==> src/rtl/redmule_pkg.sv <==
// Shared types for the RedMulE TCDM gather unit.
// Lane geometry and gather FSM state encoding.
package redmule_pkg;

    localparam int unsigned LANE_W  = 32;
    localparam int unsigned LANE_BE = LANE_W / 8;

    typedef enum logic [1:0] {
        IDLE,
        ISSUE,
        WAIT,
        RESP
    } redmule_gather_state_e;

endpackage

==> src/rtl/redmule_gather_lane.sv <==
// One narrow TCDM lane: grant flag, response flag, response buffer.
// Flags clear per transaction; the buffer survives soft clear.
module redmule_gather_lane
    import redmule_pkg::*;
(
    input  logic              clk_i,
    input  logic              rst_ni,
    input  logic              clr_i,
    input  logic              set_gnt_i,
    input  logic              set_rv_i,
    input  logic [LANE_W-1:0] data_i,
    output logic              gnt_o,
    output logic              rv_o,
    output logic [LANE_W-1:0] buf_o
);

    logic              gnt_q, gnt_d;
    logic              rv_q, rv_d;
    logic [LANE_W-1:0] buf_q, buf_d;

    always_comb begin
        gnt_d = gnt_q;
        rv_d  = rv_q;
        buf_d = buf_q;
        if (clr_i) begin
            gnt_d = 1'b0;
            rv_d  = 1'b0;
        end else begin
            if (set_gnt_i) gnt_d = 1'b1;
            if (set_rv_i) begin
                rv_d  = 1'b1;
                buf_d = data_i;
            end
        end
    end

    always_ff @(posedge clk_i or negedge rst_ni) begin
        if (!rst_ni) begin
            gnt_q <= 1'b0;
            rv_q  <= 1'b0;
            buf_q <= '0;
        end else begin
            gnt_q <= gnt_d;
            rv_q  <= rv_d;
            buf_q <= buf_d;
        end
    end

    assign gnt_o = gnt_q;
    assign rv_o  = rv_q;
    assign buf_o = buf_q;

endmodule

==> src/rtl/redmule_tcdm_gather.sv <==
// Splits one wide streamer access into MP narrow TCDM accesses
// and gathers the narrow responses back into one wide response.
module redmule_tcdm_gather
    import redmule_pkg::*;
#(
    parameter int unsigned MP = 4
) (
    input  logic                          clk_i,
    input  logic                          rst_ni,
    input  logic                          clear_i,
    input  logic                          wide_req_i,
    output logic                          wide_gnt_o,
    input  logic [31:0]                   wide_add_i,
    input  logic                          wide_wen_i,
    input  logic [MP*LANE_BE-1:0]         wide_be_i,
    input  logic [MP*LANE_W-1:0]          wide_data_i,
    output logic                          wide_r_valid_o,
    output logic [MP*LANE_W-1:0]          wide_r_data_o,
    output logic [MP-1:0]                 tcdm_req_o,
    input  logic [MP-1:0]                 tcdm_gnt_i,
    output logic [MP-1:0][31:0]           tcdm_add_o,
    output logic [MP-1:0]                 tcdm_wen_o,
    output logic [MP-1:0][LANE_BE-1:0]    tcdm_be_o,
    output logic [MP-1:0][LANE_W-1:0]     tcdm_data_o,
    input  logic [MP-1:0][LANE_W-1:0]     tcdm_r_data_i,
    input  logic [MP-1:0]                 tcdm_r_valid_i,
    output logic                          busy_o,
    output logic                          err_o
);

    redmule_gather_state_e state_q, state_d;

    logic [31:0]          add_q, add_d;
    logic                 wen_q, wen_d;
    logic [MP*LANE_BE-1:0] be_q, be_d;
    logic [MP*LANE_W-1:0] data_q, data_d;
    logic                 err_q, err_d;

    logic [MP-1:0]             gnt_m, rv_m;
    logic [MP-1:0]             set_gnt, set_rv;
    logic [MP-1:0][LANE_W-1:0] bufs;
    logic                      accept, issue, collect;
    logic                      all_gnt, all_rv;

    assign issue   = (state_q == ISSUE);
    assign collect = (state_q == ISSUE) || (state_q == WAIT);
    assign accept  = rst_ni && !clear_i && wide_req_i && (state_q == IDLE);

    assign tcdm_req_o = issue ? ~gnt_m : '0;
    assign set_gnt    = clear_i ? '0 : (tcdm_req_o & tcdm_gnt_i);
    assign set_rv     = (collect && !clear_i) ?
                        (tcdm_r_valid_i & gnt_m & ~rv_m) : '0;

    assign all_gnt = &(gnt_m | set_gnt);
    assign all_rv  = &(rv_m | set_rv);

    assign wide_gnt_o     = accept;
    assign wide_r_valid_o = (state_q == RESP);
    assign wide_r_data_o  = bufs;
    assign busy_o         = (state_q != IDLE);
    assign err_o          = err_q;

    for (genvar i = 0; i < MP; i++) begin : g_lane
        assign tcdm_add_o[i]  = add_q + 32'(i * 4);
        assign tcdm_wen_o[i]  = wen_q;
        assign tcdm_be_o[i]   = be_q[i*LANE_BE +: LANE_BE];
        assign tcdm_data_o[i] = data_q[i*LANE_W +: LANE_W];

        redmule_gather_lane u_lane (
            .clk_i     (clk_i),
            .rst_ni    (rst_ni),
            .clr_i     (clear_i | accept),
            .set_gnt_i (set_gnt[i]),
            .set_rv_i  (set_rv[i]),
            .data_i    (tcdm_r_data_i[i]),
            .gnt_o     (gnt_m[i]),
            .rv_o      (rv_m[i]),
            .buf_o     (bufs[i])
        );
    end

    always_comb begin
        state_d = state_q;
        add_d   = add_q;
        wen_d   = wen_q;
        be_d    = be_q;
        data_d  = data_q;
        // any response not consumed by a lane is a protocol violation
        err_d   = err_q | (|(tcdm_r_valid_i & ~set_rv));
        unique case (state_q)
            IDLE: begin
                if (accept) begin
                    add_d   = wide_add_i;
                    wen_d   = wide_wen_i;
                    be_d    = wide_be_i;
                    data_d  = wide_data_i;
                    state_d = ISSUE;
                end
            end
            ISSUE: begin
                if (all_rv) state_d = RESP;
                else if (all_gnt) state_d = WAIT;
            end
            WAIT: begin
                if (all_rv) state_d = RESP;
            end
            RESP: state_d = IDLE;
            default: state_d = IDLE;
        endcase
        if (clear_i) begin
            state_d = IDLE;
            err_d   = 1'b0;
        end
    end

    always_ff @(posedge clk_i or negedge rst_ni) begin
        if (!rst_ni) begin
            state_q <= IDLE;
            add_q   <= '0;
            wen_q   <= 1'b0;
            be_q    <= '0;
            data_q  <= '0;
            err_q   <= 1'b0;
        end else begin
            state_q <= state_d;
            add_q   <= add_d;
            wen_q   <= wen_d;
            be_q    <= be_d;
            data_q  <= data_d;
            err_q   <= err_d;
        end
    end

endmodule

==> config.mk <==
export PLATFORM = ihp-sg13g2
export DESIGN_NAME = redmule_tcdm_gather
export DESIGN_NICKNAME = d
export VERILOG_FILES = /design/src/rtl/redmule_pkg.sv /design/src/rtl/redmule_gather_lane.sv /design/src/rtl/redmule_tcdm_gather.sv
export SDC_FILE = /design/constraint.sdc
export NUM_CORES = 1
export LEC_CHECK = 0
export BUFFER_PORTS_ARGS = -buffer_cell sg13g2_buf_1
export CORE_MARGIN = 25
export CORE_UTILIZATION = 43
export CTS_CLUSTER_SIZE = 5
export DETAILED_ROUTE_END_ITERATION = 8
export PLACE_DENSITY = 0.82
export SLEW_MARGIN = 30
export SYNTH_ARGS = -nofsm -noshare
export SYNTH_HDL_FRONTEND = slang
export SYNTH_SLANG_ARGS = --single-unit
==> constraint.sdc <==
create_clock -name clk_i -period 1.3 [get_ports clk_i]
set_input_delay 0.13 -clock clk_i [delete_from_list [all_inputs] [get_ports clk_i]]
set_output_delay 0.13 -clock clk_i [all_outputs]
set_load 0.005 [all_outputs]
==> summary.txt, run 1 <==
Outcome
  • Result of the run: finished with violations
  • Violations in the final reports: max-fanout violations, negative setup slack

Clocking
  • CTS clock-pin slew for the worst setup and hold paths: 20 ps
  • CTS tree: done
  • Total clock sinks: 316
  • Root Buffer Master: sg13g2_buf_8
  • Number of clock buffers inserted by TritonCTS: 81
  • Clock latency at the later pin of the worst-skew pair: 390 ps
  • Number of levels in the clock H-tree: 4
  • Maximum clock path buffer count: 3

Synth
  • Netlist Area Pre-Place: 25200 um2
  • Mean instance size in the synthesized netlist: 25.3 um2
  • Unique masters post-synth: 33
  • Total of warnings raised by yosys: 1
  • Syn Nets: 1313
  • Register area share after synthesis: 0.615
  • Synth Instances: 996
  • Synth top area cells: sg13g2_dfrbpq_1 (62%), sg13g2_mux2_1 (22%), sg13g2_xnor2_1 (4.0%)
  • Flops & latches, synth: 316
  • Top cell type's share of synthesized area: 0.615
  • Cell type with the largest total area after synthesis: sg13g2_dfrbpq_1

Timing
  • Max_slew headroom: 0.885
  • Portion of the clock cycle consumed by the worst path in the final layout: 1.46
  • Number of max-fanout violations in the final report: 1
  • Final Hold Slack: 111 ps
  • Final-report max-slew violation count: 0
  • Setup repair after global routing missed its margin: yes
  • Final critical delay including setup and external delays: 1900 ps
  • Worst-Margin Slew: 288 ps
  • Count of endpoints failing hold in the final timing report: 0
  • Worst path setup slack after routing: -599 ps
  • Maximum operating frequency: 527 MHz
  • Clock skew: 10.6 ps
  • Number of endpoints failing setup at the final stage: 169

GRT
  • Total congestion overflow after global routing: 0
  • Via count of the first global-routing pass: 14500
  • Number of antenna violations at the first check in global routing: 0
  • Pin count of the biggest net entering global routing: 17
  • Total track usage: 0.149
  • First-pass GRT wire length: 138000 um

Die
  • Tapcell Cnt: 0
  • Total core area: 57400 um2
  • Number of top-level pins: 729
  • Floorplan die area: 85200 um2
  • Effective utilization at floorplan: 0.438
  • Die span in x: 292 um
  • Chip height: 292 um
  • Row count: 63

Cells and area
  • Number of cells in the finished layout apart from fillers: 2288
  • Diode count: 0
  • Leading cell type in the layout, fill and taps excluded: sg13g2_buf_1
  • Share of cells above drive strength 1: 0.159
  • Commonest cells after routing, fill and taps aside: sg13g2_buf_1 (794), sg13g2_dlygate4sd3_1 (313), sg13g2_mux2_1 (301), sg13g2_dfrbpq_1 (301), sg13g2_buf_2 (114)
  • Layout-stage area growth over the synthesis result: 68.0%
  • Net count reported at finish: 2602

Routing
  • Total length of routed wires: 111000 um
  • Total via count after detailed routing: 15300
  • Wire length per cell after detailed routing: 48.4 um
  • Number of optimization iterations in the first detailed-route pass: 5
  • Number of remaining DRC errors: 0
  • Violation count after the first detailed-route iteration: 1856
  • ANT nets after route: 0
  • Via density: 6.70

Critical path
  • Number of buffers and inverters on the critical path: 6
  • Arrival time at the worst endpoint: 1770 ps
  • Worst Setup Start Kind: register
  • Cell repeated most along the worst path: sg13g2_buf_2
  • Slowest cell on the critical path: sg13g2_dfrbpq_2
  • Critical path start-end classification: reg -> out
  • Critical path startpoint: add_q[7]
  • Peak per-stage delay on the critical path: 190 ps
  • Cells traversed along the worst timing path: buf_2, buf_8, and4_1, buf_2, nand4_1, buf_2, or2_1, buf_1, xnor2_1, buf_1
  • Launch point of the worst reg-to-reg path: state_q[1]
  • CP max FO: 4
  • Top cell family by delay on the critical path: buffers and inverters
  • Required time at the worst-slack endpoint: 1170 ps
  • Type of element capturing the critical path: primary output

Power
  • Power density normalized to cell area: 823 nW/um2
  • Leak Pwr: 1490 nW
  • Worst vdd rail ir drop: 0.0158 V
  • Total design power: 34.8 mW

Place
  • # port buffers: 728
  • Setup Slack @ Placement: -181 ps
  • Placed cell count: 1834
  • Detailed-placement wirelength estimate: 64900 um
  • Final GP Congestion: 0.660

Min path
  • Min-Delay Path Class: in -> async

Job
  • Number of max-capacitance violations reported: 0
routing by layer:
metal	vias to the layer above	routed length, um	global-route usage
Metal5	-	212	0
Metal4	29	11500	0.0205
Metal3	1304	42500	0.210
Metal2	7731	56500	0.388
Metal1	6273	-	-
flip-flops by register name, indices dropped and copies added (netlist names):
register and cells:
wen_q 1, g_lane.u_lane.rv_o 4, tcdm_be_o 16, state_q 2, g_lane.u_lane.buf_o 128, g_lane.u_lane.gnt_o 4, add_q 32, tcdm_data_o 128
err_o 1
synth_stat cells (all sizes together):
cell type,count
a21oi,10
a221oi,3
a22oi,2
and2,4
and3,9
and4,7
buf,98
dfrbpq,316
inv,9
mux2,302
nand2,47
nand2b,3
nand3,25
nand3b,4
nand4,10
nor2,28
nor2b,7
nor3,7
nor4,4
o21ai,5
or2,6
or3,2
or4,2
xnor2,69
xor2,17
through the flow:
step / TNS, ps / util / cell area [um2]
after global placement: -1330 / 0.543 / 31200
after CTS: -23860 / 0.705 / 40500
after detailed placement: -3170 / 0.543 / 31200
after floorplan: 0 / - / 25200
final: -37910 / 0.736 / 42300
after global routing: -53180 / 0.736 / 42300
final timing paths:
path	end	slack [ps]	depth (start not counted)
max	tcdm_add_o[116]	-600	10
min	g_lane[3].u_lane.buf_o[10]	110	2
max reg2reg	g_lane[0].u_lane.buf_o[28]	-160	10
min reg2reg	tcdm_data_o[116]	310	1
max in group asynchronous	tcdm_be_o[9]	330	6
min in group clk_i	err_o	140	3
what timing repair did:
action                                  4_1_cts  5_1_grt
hold endpoints to repair                    310        0
endpoints found under the setup margin       84      332
gates resized for setup                      96      225
pin swaps                                    28       48
hold buffers                                313        0
setup buffers                                14       46
where the power goes:
| group | total [mW] | switching (mW) | internal [mW] |
|---|---|---|---|
| sequential | 16.1 | 0.858 | 15.3 |
| clock | 13.0 | 3.93 | 9.06 |
| combinational | 5.66 | 2.80 | 2.87 |
| total | 34.8 | 7.59 | 27.2 |
cell families (layout without fill, tap and decap cells):
kind of cell    after synthesis  count (layout)  synth area share
simple gates                165             165            0.0607
flops                       316             316             0.615
xor+xnor                     86              86            0.0496
compound gates               20              20           0.00800
mux                         302             302             0.218
buf+inv                     107            1399            0.0485
area by class of cell:
type / count / area, um2
repair buffers: 1304 / 14300
fillers: 1894 / 15100
clock inverters: 1 / 5.44
clock buffers: 85 / 3700
flip-flops and latches: 316 / 15500
inverters: 9 / 49.0
multi-input cells: 573 / 8690
Power figures use the tool's default switching activity.
==> inputs of run 2 (changes only) <==
--- a/config.mk
+++ b/config.mk
@@ -7,10 +7,10 @@
 export LEC_CHECK = 0
 export BUFFER_PORTS_ARGS = -buffer_cell sg13g2_buf_1
 export CORE_MARGIN = 25
-export CORE_UTILIZATION = 43
+export CORE_UTILIZATION = 48
 export CTS_CLUSTER_SIZE = 5
 export DETAILED_ROUTE_END_ITERATION = 8
-export PLACE_DENSITY = 0.82
+export PLACE_DENSITY = 0.86
 export SLEW_MARGIN = 30
 export SYNTH_ARGS = -nofsm -noshare
 export SYNTH_HDL_FRONTEND = slang
==> constraint.sdc (replaced) <==
create_clock -name clk_i -period 1.8 [get_ports clk_i]
set_input_delay 0.18 -clock clk_i [delete_from_list [all_inputs] [get_ports clk_i]]
set_output_delay 0.18 -clock clk_i [all_outputs]
set_load 0.005 [all_outputs]
==> summary.txt, run 2 (same netlist as run 1, synthesis figures left out) <==
Outcome
  • Result of the run: finished with violations
  • Violations in the final reports: max-fanout violations, negative setup slack

GRT
  • Total track usage: 0.170 (+0.0206)
  • First-pass GRT wire length: 143000 um (+3.2%)
  • Via count of the first global-routing pass: 14600 (+1.2%)
  • Pin count of the biggest net entering global routing: 17 (unchanged)
  • Number of antenna violations at the first check in global routing: 0 (unchanged)
  • Total congestion overflow after global routing: 0 (unchanged)

Job
  • Number of max-capacitance violations reported: 0 (unchanged)

Critical path
  • Minimum setup slack among reg-to-reg paths: 210 ps (+370 ps)
  • Capturing element of the worst setup path: tcdm_add_o[50]
  • CP max FO: 4 (unchanged)
  • Cell repeated most along the worst path: sg13g2_buf_2
  • Critical path start-end classification: reg -> out
  • RR Endpoint: g_lane[0].u_lane.buf_o[27]
  • Launch point of the worst reg-to-reg path: state_q[0]
  • Worst Setup Start Kind: register
  • Peak per-stage delay on the critical path: 230 ps (+40 ps)
  • Arrival time at the worst endpoint: 1800 ps (+30 ps)
  • Required time at the worst-slack endpoint: 1620 ps (+450 ps)
  • Reg2reg path depth: 6 (-4)
  • Cells traversed along the worst timing path: buf_2, and4_2, nand4_1, buf_2, nor4_2, xor2_1, buf_2
  • Critical path startpoint: add_q[5]
  • Type of element capturing the critical path: primary output
  • Slowest cell on the critical path: sg13g2_and4_2

Clocking
  • Clock latency at the later pin of the worst-skew pair: 390 ps (about the same)
  • CTS tree: done
  • Number of levels in the clock H-tree: 4 (unchanged)
  • Number of clock buffers inserted by TritonCTS: 81 (unchanged)
  • Maximum clock path buffer count: 3 (unchanged)
  • CTS clock-pin slew for the worst setup and hold paths: 20 ps (about the same)
  • Root Buffer Master: sg13g2_buf_8
  • Total clock sinks: 316 (unchanged)

Die
  • Row count: 60 (-4.8%)
  • Effective utilization at floorplan: 0.485 (+0.0471)
  • Total core area: 51800 um2 (-9.7%)
  • Floorplan die area: 77800 um2 (-8.7%)
  • Chip height: 279 um (-4.4%)
  • Number of top-level pins: 729 (unchanged)
  • Tapcell Cnt: 0 (unchanged)
  • Die span in x: 279 um (-4.4%)

Timing
  • Setup repair after global routing missed its margin: yes
  • Final critical delay including setup and external delays: 1980 ps
  • Max_slew headroom: 0.885 (about the same)
  • Final-report max-slew violation count: 0 (unchanged)
  • Number of endpoints failing setup at the final stage: 47 (-72%)
  • Clock skew: 9.81 ps (-0.789 ps)
  • Worst-Margin Slew: 287 ps (-1.25 ps)
  • Number of max-fanout violations in the final report: 1 (unchanged)
  • Portion of the clock cycle consumed by the worst path in the final layout: 1.10
  • Maximum operating frequency: 505 MHz
  • Count of endpoints failing hold in the final timing report: 0 (unchanged)
  • Setup tns final: -3620 ps (+34300 ps)
  • Worst path setup slack after routing: -179 ps (+419 ps)

Cells and area
  • Diode count: 0 (unchanged)
  • Net count reported at finish: 2543 (-2.3%)
  • Share of cells above drive strength 1: 0.116 (-0.0428)
  • Leading cell type in the layout, fill and taps excluded: sg13g2_buf_1
  • Number of cells in the finished layout apart from fillers: 2226 (-2.7%)
  • Commonest cells after routing, fill and taps aside: sg13g2_buf_1 (837), sg13g2_dlygate4sd3_1 (304), sg13g2_mux2_1 (302)
  • Layout-stage area growth over the synthesis result: 59.6%

Routing
  • Via density: 6.92 (+3.3%)
  • Wire length per cell after detailed routing: 49.8 um (+2.9%)
  • Total via count after detailed routing: 15400 (+0.50%)
  • Total length of routed wires: 111000 um (about the same)
  • Metal3 layer wire length in the routed design: 45300 um (+6.6%)
  • Wire length on Metal4: 12700 um (+11%)
  • Number of remaining DRC errors: 0 (unchanged)
  • Number of optimization iterations in the first detailed-route pass: 5 (unchanged)
  • Total routed wire length on the Metal2 layer: 52300 um (-7.4%)
  • ANT nets after route: 0 (unchanged)
  • Violation count after the first detailed-route iteration: 1558 (-16%)

Place
  • Setup Slack @ Placement: 40.9 ps (+222 ps)
  • # port buffers: 728 (unchanged)
  • Final GP Congestion: 0.668 (+1.3%)
  • Placed cell count: 1767 (-3.7%)
  • Detailed-placement wirelength estimate: 63800 um (-1.8%)

Power
  • Share of power burned in registers: 0.471 (+0.007)
  • Switching part of the total: 0.220 (+0.00239)
  • Worst vdd rail ir drop: 0.0182 V (+15%)
  • Switching power: 5.50 mW (-28%)
  • Share of total power in combinational logic: 0.156 (-0.007)
  • Leak Pwr: 1230 nW (-17%)
  • Share of total power in the clock network: 0.373 (about the same)
  • Cell internal pwr: 19.4 mW (-29%)
  • Power density normalized to cell area: 621 nW/um2 (-25%)
  • Total design power: 24.9 mW (-28%)

Min path
  • Min-Delay Path Class: in -> reg
==> run 2: changes by cell type in the layout (fill, tap and decap cells not counted), sizes merged <==
| cell | change |
|---|---|
| buf | -53 |
| dlygate4sd3 | -9 |
==> run 2: through the flow <==
stage | area [um2] | hold slack, ps | util
after CTS | 39400 | 1.94 | 0.760
after global routing | 40200 | -0.551 | 0.775
after detailed placement | 30400 | 308 | 0.588
after floorplan | 25200 | 276 | -
final | 40200 | 28.7 | 0.775
after global placement | 30400 | 293 | 0.588
==> run 2: cell type report <==
class	count	area, um2
sequential	316	15500
timing repair buffer	1245	12300
fill	1517	11700
multi-input combinational	573	8640
clock buffer	82	3680
inverter	9	50.8
clock inverter	1	5.44
==> run 2: timing repair <==
action | CTS | global route
gates resized for setup | 28 | 117
hold buffers | 302 | 2
setup endpoints to repair | 55 | 55
gates cloned | 0 | 0
setup buffers | 35 | 41
pin swaps | 13 | 35
endpoints found under the hold margin | 302 | 2
==> run 2: critical path: cells and delay by family (launching register included) <==
family | cells | cell delay (ps)
and+or+nand+nor | 3 | 650
DFF | 1 | 180
buffers and inverters | 3 | 360
xor gates and xnor gates | 1 | 210
==> run 2: routing by layer <==
layer | global-route usage | share of wire
Metal5 | 0.000356 | 0.0038
Metal3 | 0.250 | 0.41
Metal4 | 0.0280 | 0.11
Metal2 | 0.423 | 0.47
==> run 2: power groups by stage <==
stage	combinational (mW)	sequential, mW	clock [mW]
finish	3.88	11.7	9.31
global route	4.04	11.8	9.55
CTS	3.36	11.6	9.11
detailed placement	2.84	11.6	0
global placement	2.77	11.6	0
floorplan	1.35	11.5	0
==> run 2: worst min-delay path by stage <==
| stage | start | endpoint | slack [ps] | depth (start not counted) |
|---|---|---|---|---|
| finish | tcdm_r_data_i[120] | g_lane[3].u_lane.buf_o[24] | 30 | 2 |
| global route | wide_data_i[107] | tcdm_data_o[107] | -0.6 | 2 |
| CTS | tcdm_r_data_i[35] | g_lane[1].u_lane.buf_o[3] | 2 | 2 |
| detailed placement | g_lane[1].u_lane.buf_o[2] | g_lane[1].u_lane.buf_o[2] | 310 | 1 |
| global placement | g_lane[1].u_lane.rv_o | g_lane[1].u_lane.rv_o | 290 | 2 |
| floorplan | rst_ni | add_q[0] | 280 | 0 |
==> inputs of run 3 (changes only) <==
--- a/config.mk
+++ b/config.mk
@@ -6,6 +6,7 @@
 export NUM_CORES = 1
 export LEC_CHECK = 0
 export BUFFER_PORTS_ARGS = -buffer_cell sg13g2_buf_1
+export CORE_ASPECT_RATIO = 0.7
 export CORE_MARGIN = 25
 export CORE_UTILIZATION = 48
 export CTS_CLUSTER_SIZE = 5
==> summary.txt, run 3 (same netlist as run 1, synthesis figures left out) <==
Outcome
  • Result of the run: finished with violations
  • Violations in the final reports: max-fanout violations, negative setup slack

Routing
  • Number of optimization iterations in the first detailed-route pass: 5 (unchanged)
  • Total via count after detailed routing: 15200 (-1.4%)
  • Violation count after the first detailed-route iteration: 1972 (+27%)
  • Wire length on Metal4: 11400 um (-11%)
  • Wire length per cell after detailed routing: 49.3 um (-0.85%)
  • Via density: 6.86 (-0.96%)
  • Number of remaining DRC errors: 0 (unchanged)
  • ANT nets after route: 0 (unchanged)
  • Total length of routed wires: 109000 um (-1.3%)
  • Metal3 layer wire length in the routed design: 42000 um (-7.2%)
  • Total routed wire length on the Metal2 layer: 55200 um (+5.5%)

Place
  • Final GP Congestion: 0.646 (-3.3%)
  • Placed cell count: 1767 (unchanged)
  • Cell area reported after detailed placement: 30400 um2 (-0.26%)
  • # port buffers: 728 (unchanged)
  • Detailed-placement wirelength estimate: 63000 um (-1.2%)
  • Setup Slack @ Placement: -108 ps (-149 ps)

Timing
  • Final critical delay including setup and external delays: 2040 ps (+65.8 ps)
  • Number of max-fanout violations in the final report: 1 (unchanged)
  • Max_slew headroom: 0.878 (-0.00786)
  • Portion of the clock cycle consumed by the worst path in the final layout: 1.14 (+0.0366)
  • Worst path setup slack after routing: -245 ps (-65.8 ps)
  • Final-report max-slew violation count: 0 (unchanged)
  • Count of endpoints failing hold in the final timing report: 0 (unchanged)
  • Setup repair after global routing missed its margin: yes
  • Worst-Margin Slew: 307 ps (+19.7 ps)
  • Maximum operating frequency: 489 MHz (-3.2%)
  • Final Hold Slack: 41.1 ps (+12.4 ps)
  • Number of endpoints failing setup at the final stage: 50 (+6.4%)
  • Clock skew: 9.55 ps (-0.260 ps)

GRT
  • Via count of the first global-routing pass: 14300 (-2.2%)
  • Total track usage: 0.161 (-0.00934)
  • Number of antenna violations at the first check in global routing: 0 (unchanged)
  • Total congestion overflow after global routing: 0 (unchanged)
  • Pin count of the biggest net entering global routing: 17 (unchanged)
  • First-pass GRT wire length: 137000 um (-4.1%)

Power
  • Leak Pwr: 1210 nW (-1.8%)
  • Switching power: 5.53 mW (+0.64%)
  • Total design power: 25.0 mW (+0.15%)
  • Switching part of the total: 0.221 (+0.00107)
  • Share of total power in combinational logic: 0.153 (-0.003)
  • Worst vdd rail ir drop: 0.0159 V (-12%)
  • Cell internal pwr: 19.4 mW (about the same)
  • Share of total power in the clock network: 0.377 (+0.004)
  • Share of power burned in registers: 0.470 (about the same)
  • Power density normalized to cell area: 624 nW/um2 (+0.45%)

Clocking
  • Total clock sinks: 316 (unchanged)
  • Number of clock buffers inserted by TritonCTS: 81 (unchanged)
  • CTS clock-pin slew for the worst setup and hold paths: 20 ps (about the same)
  • Maximum clock path buffer count: 3 (unchanged)
  • CTS tree: done
  • Number of levels in the clock H-tree: 4 (unchanged)
  • Clock latency at the later pin of the worst-skew pair: 390 ps (about the same)
  • Root Buffer Master: sg13g2_buf_8

Critical path
  • Reg2reg path depth: 6 (unchanged)
  • Launch point of the worst reg-to-reg path: state_q[1]
  • Arrival time at the worst endpoint: 1860 ps (+60 ps)
  • Critical path start-end classification: reg -> out
  • Type of element capturing the critical path: primary output
  • Slowest cell on the critical path: sg13g2_and4_2
  • Peak per-stage delay on the critical path: 290 ps (+60 ps)
  • Required time at the worst-slack endpoint: 1620 ps (about the same)
  • Top cell family by delay on the critical path: simple AND/OR/NAND/NOR gates
  • RR Endpoint: g_lane[0].u_lane.buf_o[20]
  • Worst Setup Start Kind: register
  • CP max FO: 7 (+3)
  • Number of buffers and inverters on the critical path: 1 (-2)
  • Minimum setup slack among reg-to-reg paths: 300 ps (+90 ps)
  • Cells traversed along the worst timing path: and4_2, and4_2, and3_2, nand3_1, xnor2_1, buf_2
  • Cell repeated most along the worst path: sg13g2_and4_2

Min path
  • Min-Delay Path Class: in -> reg
  • Number of stages on the worst hold path: 2 (unchanged)
  • Origin of the worst min-delay path: wide_add_i[30]
  • Worst Hold End: add_q[30]

Die
  • Number of top-level pins: 729 (unchanged)
  • Tapcell Cnt: 0 (unchanged)
  • Row count: 50 (-17%)
  • Total core area: 51600 um2 (-0.39%)
  • Floorplan die area: 78200 um2 (+0.47%)
  • Chip height: 242 um (-13%)
  • Effective utilization at floorplan: 0.487 (+0.00188)
  • Die span in x: 324 um (+16%)

Cells and area
  • Layout-stage area growth over the synthesis result: 59.2%
  • Reg area: 15500 um2 (about the same)
  • Share of cells above drive strength 1: 0.113 (-0.00264)
  • Commonest cells after routing, fill and taps aside: sg13g2_buf_1 (825), sg13g2_dlygate4sd3_1 (305), sg13g2_dfrbpq_1 (304)
  • Number of fill cells in the layout: 1591 (+4.9%)
  • Number of cells in the finished layout apart from fillers: 2216 (-0.45%)
  • Post-route cell area: 40000 um2 (-0.30%)
  • Multi-input combinational cell area: 8620 um2 (-0.17%)
  • Diode count: 0 (unchanged)
  • Leading cell type in the layout, fill and taps excluded: sg13g2_buf_1
  • Net count reported at finish: 2533 (-0.39%)

Job
  • Number of max-capacitance violations reported: 0 (unchanged)
run 3: worst max path at each step:
stage / from / end / cells after the start
after global routing: add_q[3] / tcdm_add_o[58] / 6
after global placement: add_q[7] / tcdm_add_o[126] / 6
after floorplan: add_q[16] / tcdm_add_o[58] / 9
final: add_q[16] / tcdm_add_o[58] / 6
after CTS: add_q[4] / tcdm_add_o[95] / 8
after detailed placement: add_q[7] / tcdm_add_o[126] / 6
run 3: power by group through the flow:
stage	Combinational [mW]	Sequential (mW)	Clock (mW)
final	3.82	11.7	9.42
after global routing	4.01	11.8	9.66
after CTS	3.38	11.6	9.12
after detailed placement	2.84	11.6	0
after global placement	2.79	11.5	0
after floorplan	1.35	11.5	0
run 3: worst register-to-register path: stages, from the launching register on:
cell,delay [ps]
sg13g2_dfrbpq_1,190
sg13g2_xnor2_1,240
sg13g2_nor2_1,150
sg13g2_nand4_1,80
sg13g2_buf_1,180
sg13g2_buf_1,290
sg13g2_mux2_1,240
run 3: area by class of cell:
class / instances / area share
repair buffers: 1235 / 0.304
clock buffers: 82 / 0.0918
multi-input cells: 573 / 0.215
inverters: 9 / 0.00122
flip-flops and latches: 316 / 0.387
clock inverters: 1 / 0.000136
run 3: timing repair:
| item | CTS | global route |
|---|---|---|
| gates resized for setup | 29 | 122 |
| hold endpoints to repair | 303 | 2 |
| setup buffers | 26 | 36 |
| endpoints found under the setup margin | 59 | 55 |
| hold buffers | 303 | 2 |
| pin swaps | 14 | 21 |
run 3: through the flow:
step                setup TNS (ps)  utilization
global route                -10660        0.776
finish                       -5350        0.776
CTS                           -125        0.761
floorplan                        0            -
detailed placement            -200        0.588
global placement             -19.6        0.588
run 3: routing by layer:
metal	global-route usage	up-vias	share of wire
Metal2	0.419	7688	0.50
Metal1	-	6118	-
Metal3	0.228	1338	0.38
Metal5	0.00194	-	0.0067
Metal4	0.0142	52	0.10
